$ cat config.mk
export PLATFORM = ihp-sg13g2
export DESIGN_NAME = top
export DESIGN_NICKNAME = d
export VERILOG_FILES = /design/src/rtl/top.sv
export SDC_FILE = /design/constraint.sdc
export NUM_CORES = 1
export LEC_CHECK = 0
export BUFFER_PORTS_ARGS = -buffer_cell sg13g2_buf_4
export CORE_ASPECT_RATIO = 0.5
export CORE_MARGIN = 24
export CORE_UTILIZATION = 62
export DETAILED_ROUTE_END_ITERATION = 12
export PLACE_DENSITY_LB_ADDON = 0.12
export SLEW_MARGIN = 0
export SYNTH_ARGS = -nofsm -noshare
export SYNTH_HDL_FRONTEND = slang
export SYNTH_SLANG_ARGS = --single-unit
$ cat constraint.sdc
create_clock -name clk -period 3.05 [get_ports clk]
set_clock_uncertainty 0.1 [all_clocks]
set_input_delay 0.4575 -clock clk [delete_from_list [all_inputs] [get_ports clk]]
set_output_delay 0.4575 -clock clk [all_outputs]
set_load 0.05 [all_outputs]
$ cat src/rtl/top.sv
// Accumulator CPU: 8-clock instruction cycle over a 32x8 unified memory.
// Each instruction takes eight clocks and there is no backpressure; halt freezes the phase counter until rst.
module memory (
  input  logic       clk,
  input  logic [4:0] addr,
  input  logic       wr_en,
  input  logic [7:0] wr_dat,
  output logic [7:0] rd_dat
);
  reg [7:0] array [0:31];

  assign rd_dat = array[addr];

  always_ff @(posedge clk) begin
    if (wr_en) array[addr] <= wr_dat;
  end
endmodule

module top (
  input  logic clk,
  input  logic rst,
  output logic halt
);
  typedef enum logic [2:0] {
    INST_ADDR, INST_FETCH, INST_LOAD, IDLE, OP_ADDR, OP_FETCH, ALU_OP, STORE
  } phase_t;

  typedef enum logic [2:0] {
    OP_HLT, OP_SKZ, OP_ADD, OP_AND, OP_XOR, OP_LDA, OP_STO, OP_JMP
  } opcode_t;

  phase_t     phase_q, phase_d;
  logic [4:0] pc;
  logic [7:0] ir;
  logic [7:0] ac;
  logic [4:0] mem_addr;
  logic [7:0] mem_dat;
  logic       mem_wr_en;
  logic       zero;
  opcode_t    opcode;

  assign opcode    = opcode_t'(ir[7:5]);
  assign zero      = (ac == 8'd0);
  // First half of the cycle addresses the instruction, second half the operand.
  assign mem_addr  = phase_q[2] ? ir[4:0] : pc;
  assign mem_wr_en = !rst && (phase_q == STORE) && (opcode == OP_STO);

  memory memory_inst (
    .clk    (clk),
    .addr   (mem_addr),
    .wr_en  (mem_wr_en),
    .wr_dat (ac),
    .rd_dat (mem_dat)
  );

  always_ff @(posedge clk or posedge rst) begin
    if (rst) phase_q <= INST_ADDR;
    else     phase_q <= phase_d;
  end

  always_comb begin
    phase_d = phase_t'(phase_q + 3'd1);
    halt    = 1'b0;
    if (phase_q == OP_ADDR && opcode == OP_HLT) begin
      halt    = 1'b1;
      phase_d = phase_q;
    end
  end

  always_ff @(posedge clk or posedge rst) begin
    if (rst) begin
      pc <= 5'd0;
      ir <= 8'd0;
      ac <= 8'd0;
    end else begin
      case (phase_q)
        INST_LOAD, IDLE: ir <= mem_dat;
        OP_ADDR: begin
          if (opcode != OP_HLT) pc <= pc + 5'd1;
        end
        ALU_OP: begin
          if (opcode == OP_SKZ && zero) pc <= pc + 5'd1;
          if (opcode == OP_JMP)         pc <= ir[4:0];
        end
        STORE: begin
          case (opcode)
            OP_ADD:  ac <= ac + mem_dat;
            OP_AND:  ac <= ac & mem_dat;
            OP_XOR:  ac <= ac ^ mem_dat;
            OP_LDA:  ac <= mem_dat;
            OP_JMP:  pc <= ir[4:0];
            default: ;
          endcase
        end
        default: ;
      endcase
    end
  end
endmodule

==> results.json, run 1 <==
{
  "crit_slowest_cell": "o21ai_1",
  "via_per_inst": 6.53,
  "start_util_pct": 63.8,
  "setup_tns_ns": 0,
  "end_kind": "register",
  "critical_path_class": "reg2reg",
  "cp_num_buf_inv": 2,
  "slew_headroom_pct": 79.4,
  "grt-ovfl-total": 0,
  "synth_most_common_cell": "dfrbpq_1",
  "synthesis.area_um2": 25700,
  "dp_hpwl_mm": 36.7,
  "grt_max_degree": 9,
  "crit_fanout": 8,
  "synth_cells": 1194,
  "worstHoldPathCells": 2,
  "final_nets": 1498,
  "cts_tree": "done",
  "ys_seq_area_share_pct": 53.3,
  "clkPwrFrac_pct": 40.9,
  "p_comb_share_pct": 0.5,
  "taps": 0,
  "final_cell_count_no_fill": 1499,
  "drc_errors": 0,
  "power_density_nw_per_um2": 287,
  "drv_cap": 0,
  "power_switching_uw": 1170,
  "insertion_delay_ns": 0.27,
  "path_delay_family": "compound AO/OA/AOI/OAI gates",
  "rsz0062_at_grt": "false",
  "synth.avg_cell_area_um2": 21.5,
  "htreeDepth": 3,
  "drive_above_1_share_pct": 5.07,
  "gr-usage-all-layers_pct": 10.1,
  "core-area_um2": 40300,
  "routabilityCongestion": 0.510,
  "yosys_warnings": 1,
  "synthTopCellsByCount": "dfrbpq_1 (280), mux2_1 (250), buf_1 (95), o21ai_1 (72), a22oi_1 (67)",
  "die_h_um": 192,
  "p_leak_uw": 0.873,
  "drtPass1Iterations": 5,
  "slew_viol_final": 0,
  "die_w_um": 336,
  "cp_data_arrival_time_ns": 2.94,
  "drv_fanout": 0,
  "r2r_cells": 14,
  "clock_sink_count": 280,
  "pin_count": 3,
  "grt_pass1_vias": 10153,
  "fin_crit_ns": 2.89,
  "critPathRequiredTime_ns": 3.10,
  "synth_flop_cell": "dfrbpq_1",
  "crit_path_cell_trace": "buf_2 -> nand2b_1 -> o21ai_1 -> buf_1 -> a22oi_1 -> a21oi_1 -> or4_1 -> o21ai_1 -> a221oi_1 -> o21ai_1 -> o21ai_1 -> nand4_1 -> mux2_1 -> nor2_2",
  "antenna_found_initial": 0,
  "vias": 9783,
  "tightest_slew_ns": 0.516,
  "finalSetupViolCount": 0,
  "totalWireLength_mm": 49.3,
  "period_share_pct": 94.7,
  "drtIter0Drc": 689,
  "root_buffer": "buf_16",
  "ys_seq_elements": 280,
  "diodes": 0,
  "yosysTopAreaCellShare_pct": 53.3,
  "intPower_uw": 7300,
  "status": "finished clean",
  "ant_nets": 0,
  "cts_buffers": 44,
  "clk_pin_slew_ns": 0.03,
  "dp_cells": 1441,
  "finalHoldViolCount": 0,
  "postCtsHoldBufs": 0,
  "wl_per_cell_um": 32.9,
  "final_util_pct": 73.2,
  "grt_pass1_wl_mm": 75.1,
  "hold_class": "reg2reg",
  "rows": 37,
  "ir_worst_vdd_v": 0.0129,
  "areaGrowthSynthToFinish_pct": 14.7,
  "startpoint_type": "register",
  "sequentialPowerShare_pct": 58.6,
  "switching_share_pct": 13.8,
  "place.port_buffers": 2,
  "synth_top_area_cell": "dfrbpq_1",
  "dieArea_um2": 64500,
  "synthTopCellsByArea": "dfrbpq_1 (53%), mux2_1 (18%), mux4_1 (6.2%)",
  "fmax_mhz": 346,
  "cp.depth": 14,
  "cpMostUsedCell": "o21ai_1",
  "clockBufferDepth": 3,
  "max_stage_delay_ns": 0.42,
  "synth.distinct_cells": 37
}
-- final cells by class --
cell class                 count  area (um^2)
clock buffer                  49         2220
fill                        1640        10800
inverter                      24          136
multi-input combinational    751        10500
sequential                   280        13700
tie                          256         1860
timing repair buffer         139         1080
-- registers in the layout, indices dropped and copies added, names as in the netlist --
| name | count |
|---|---|
| phase_q | 3 |
| memory_inst.array | 256 |
| ir | 8 |
| ac | 8 |
| pc | 5 |
-- through the flow --
step / cell area, um^2 / total power [uW] / hold WS, ns / setup slack, ns
floorplan: 27600 / 5040 / 0.162 / 0.752
global placement: 27200 / 5040 / 0.175 / 0.350
detailed placement: 27200 / 5040 / 0.175 / 0.251
global route: 29500 / 8630 / 0.202 / 0.0439
CTS: 29400 / 8470 / 0.182 / 0.150
finish: 29500 / 8470 / 0.185 / 0.160
-- worst min-delay path, stage by stage, from the launching register on --
cell and delay (ns):
dfrbpq_1 0.18, nand2_1 0.04, o21ai_1 0.04
-- worst paths after layout --
kind | from | end | slack, ns
min | memory_inst.array[0][2] | memory_inst.array[0][2] | 0.18
max in group asynchronous | rst | ac[1] | 1.88
max | phase_q[2] | ac[6] | 0.16
min in group asynchronous | rst | pc[4] | 0.40
min reg2reg | memory_inst.array[0][2] | memory_inst.array[0][2] | 0.18
max reg2reg | phase_q[2] | ac[6] | 0.16
-- layout by cell type (no fill, tap or decap), drive strengths merged, types with 17 or more instances in the layout --
master | netlist | layout
a21o | 17 | 17
a21oi | 33 | 33
a22oi | 67 | 67
and2 | 17 | 17
buf | 138 | 188
dfrbpq | 280 | 280
inv | 24 | 24
mux2 | 250 | 250
mux4 | 42 | 42
nand2 | 67 | 67
nor2 | 50 | 50
nor2b | 42 | 42
o21ai | 72 | 72
tiehi | 1 | 256
-- power groups by stage --
| stage | clock, uW | sequential, uW | combinational (uW) |
|---|---|---|---|
| after floorplan | 0 | 5010 | 33.9 |
| after global placement | 0 | 5010 | 36.6 |
| after detailed placement | 0 | 5010 | 36.7 |
| after CTS | 3470 | 4970 | 36.7 |
| after global routing | 3610 | 4960 | 52.5 |
| final | 3460 | 4970 | 44.5 |
-- repair_timing --
item | in CTS | in global routing
endpoints found under the setup margin | 0 | 3
resized for setup | 0 | 1
setup buffers | 0 | 9
-- kinds of logic (layout without fill, tap and decap cells) --
family	after synthesis	after routing	synth area share, %
AO/OA/AOI/OAI	195	195	7.72
XOR/XNOR	8	8	0.452
buffers and inverters	162	212	5.89
flip-flops	280	280	53.3
multiplexers	292	292	23.9
other	1	256	0.0282
AND/OR/NAND/NOR	256	256	8.70
-- per-layer routing --
metal | vias up | GRT usage [%] | routed length [um]
Metal1 | 4867 | - | -
Metal2 | 4549 | 22.9 | 23800
Metal3 | 333 | 17.1 | 22600
Metal4 | 34 | 0.262 | 2100
Metal5 | - | 0.505 | 869
(Power assumes the default switching activity.)
==> run 2, diff against run 1 <==
--- a/config.mk
+++ b/config.mk
@@ -8,7 +8,7 @@
 export BUFFER_PORTS_ARGS = -buffer_cell sg13g2_buf_4
 export CORE_ASPECT_RATIO = 0.5
 export CORE_MARGIN = 24
-export CORE_UTILIZATION = 62
+export CORE_UTILIZATION = 50
 export DETAILED_ROUTE_END_ITERATION = 12
 export PLACE_DENSITY_LB_ADDON = 0.12
 export SLEW_MARGIN = 0
==> constraint.sdc (replaced) <==
create_clock -name clk -period 3.05 [get_ports clk]
set_clock_uncertainty 0.1 [all_clocks]
set_input_delay 0.7625 -clock clk [delete_from_list [all_inputs] [get_ports clk]]
set_output_delay 0.7625 -clock clk [all_outputs]
set_load 0.05 [all_outputs]
==> results.json, run 2 (synthesis results as in run 1) <==
{
  "status": "finished clean",
  "end_kind": "register",
  "grt_pass1_vias": 10181,
  "drv_cap": 0,
  "antenna_found_initial": 0,
  "gr-usage-all-layers_pct": 8.84,
  "largest_reg_flops": 256,
  "dieArea_um2": 76800,
  "final_common_cell": "dfrbpq_1",
  "max_stage_delay_ns": 0.26,
  "power_density_nw_per_um2": 287,
  "timing.rr.start": "ir[1]",
  "hp-start": "memory_inst.array[0][4]",
  "root_buffer": "buf_16",
  "p_leak_uw": 1.44,
  "final_nets": 1512,
  "tightest_slew_ns": 0.476,
  "place.port_buffers": 2,
  "cp_num_buf_inv": 3,
  "drv_fanout": 0,
  "slew_viol_final": 0,
  "critPathRequiredTime_ns": 3.10,
  "ir_worst_vdd_v": 0.00801,
  "rows": 41,
  "clk_pin_slew_ns": 0.03,
  "cpMostUsedCell": "mux2_1",
  "totalWireLength_mm": 51.8,
  "via_per_inst": 6.38,
  "layout_common_cells": "dfrbpq_1 (279), tiehi (256), mux2_1 (250), buf_1 (119), o21ai_1 (72)",
  "grt_max_degree": 9,
  "start_util_pct": 51.7,
  "wl_metal3_mm": 26.3,
  "slew_headroom_pct": 81.0,
  "path_delay_family": "compound AO/OA/AOI/OAI gates",
  "crit_path_cell_trace": "mux2_1 -> buf_8 -> buf_1 -> mux2_1 -> a22oi_1 -> nor2_1 -> or4_1 -> o21ai_1 -> a221oi_1 -> buf_2 -> o21ai_1 -> or3_1 -> nand4_1 -> mux2_1 -> nor2_2",
  "critical_path_class": "reg2reg",
  "ant_nets": 0,
  "areaGrowthSynthToFinish_pct": 15.3,
  "drtPass1Iterations": 4,
  "fin_crit_ns": 2.83,
  "top_register": "memory_inst.array",
  "fmax_mhz": 353,
  "cts_buffers": 44,
  "finalPower_uw": 8500,
  "vias": 9658,
  "diodes": 0,
  "die_h_um": 208,
  "wl_metal4_mm": 1.25,
  "cts_tree": "done",
  "finalHoldViolCount": 0,
  "die_w_um": 369,
  "clock_sink_count": 280,
  "startpoint_type": "register",
  "dp_hpwl_mm": 39.1,
  "drc_errors": 0,
  "insertion_delay_ns": 0.28,
  "drtIter0Drc": 513,
  "finalSetupViolCount": 0,
  "htreeDepth": 3,
  "clockBufferDepth": 3,
  "routabilityCongestion": 0.498,
  "drive_above_1_share_pct": 6.08,
  "grt-ovfl-total": 0,
  "grt_pass1_wl_mm": 77.2,
  "crit_slowest_cell": "dfrbpq_1",
  "top_regs": "memory_inst.array (256), ac (8), ir (8)",
  "metal2Wirelength_mm": 24.3,
  "rsz0062_at_grt": "false",
  "crit_fanout": 8,
  "taps": 0,
  "core-area_um2": 49700,
  "pin_count": 3,
  "hold_class": "reg2reg",
  "wl_per_cell_um": 34.2,
  "setup_tns_ns": 0,
  "period_share_pct": 92.8,
  "cp_data_arrival_time_ns": 2.88,
  "cp-startpoint": "ir[1]"
}
## run 2: path summary, 6_finish.rpt
path                       slack, ns  depth (start not counted)                      end
max                             0.22                         15                    ac[6]
min                             0.18                          2  memory_inst.array[0][4]
max reg2reg                     0.22                         15                    ac[6]
min reg2reg                     0.18                          2  memory_inst.array[0][4]
max in group asynchronous       1.55                          4                    ac[5]
min in group asynchronous       0.69                          2               phase_q[2]
## run 2: area by class of cell
class,count,area [um^2]
clock buffer,49,2220
fill,2447,20100
inverter,24,136
multi-input combinational,751,10500
sequential,280,13700
tie,256,1860
timing repair buffer,153,1220
## run 2: stage by stage
step                      hold slack (ns)  worst slack, ns  instance area [um^2]  util, %  std cells
after floorplan                     0.162            0.752                 27600        -       1449
after global routing                0.205          0.00521                 29600     59.7       1513
after CTS                           0.185            0.179                 29600     59.5       1507
after detailed placement            0.177            0.208                 27400     55.1       1458
final                               0.183            0.220                 29600     59.7       1513
after global placement              0.174            0.277                 27400     55.1       1458
## run 2: metal layers
| layer | up-vias | GRT usage (%) | part of all wire [%] |
|---|---|---|---|
| Metal5 | - | 0 | 0.071 |
| Metal4 | 4 | 0.0113 | 2.4 |
| Metal3 | 207 | 16.2 | 51 |
| Metal2 | 4548 | 19.5 | 47 |
| Metal1 | 4899 | - | - |
## run 2: timing repair
| action | in CTS | in global routing |
|---|---|---|
| gates resized for setup | 0 | 3 |
| endpoints found under the setup margin | 0 | 3 |
| setup buffers | 0 | 6 |
| hold buffers | 0 | 0 |
## run 2: power breakdown
part / switching [uW] / internal, uW / total (uW)
sequential: 0 / 4970 / 4970
clock: 1150 / 2330 / 3490
combinational: 41.4 / 1.24 / 42.8
total: 1200 / 7300 / 8500
## run 2: worst register-to-register path, stage by stage (launching register included)
cell      delay [ns]
dfrbpq_1        0.26
mux2_1          0.21
buf_8           0.12
buf_1           0.22
mux2_1          0.23
a22oi_1         0.15
nor2_1          0.06
or4_1           0.21
o21ai_1         0.20
a221oi_1        0.13
buf_2           0.12
o21ai_1         0.19
or3_1           0.15
nand4_1         0.14
mux2_1          0.17
nor2_2          0.05
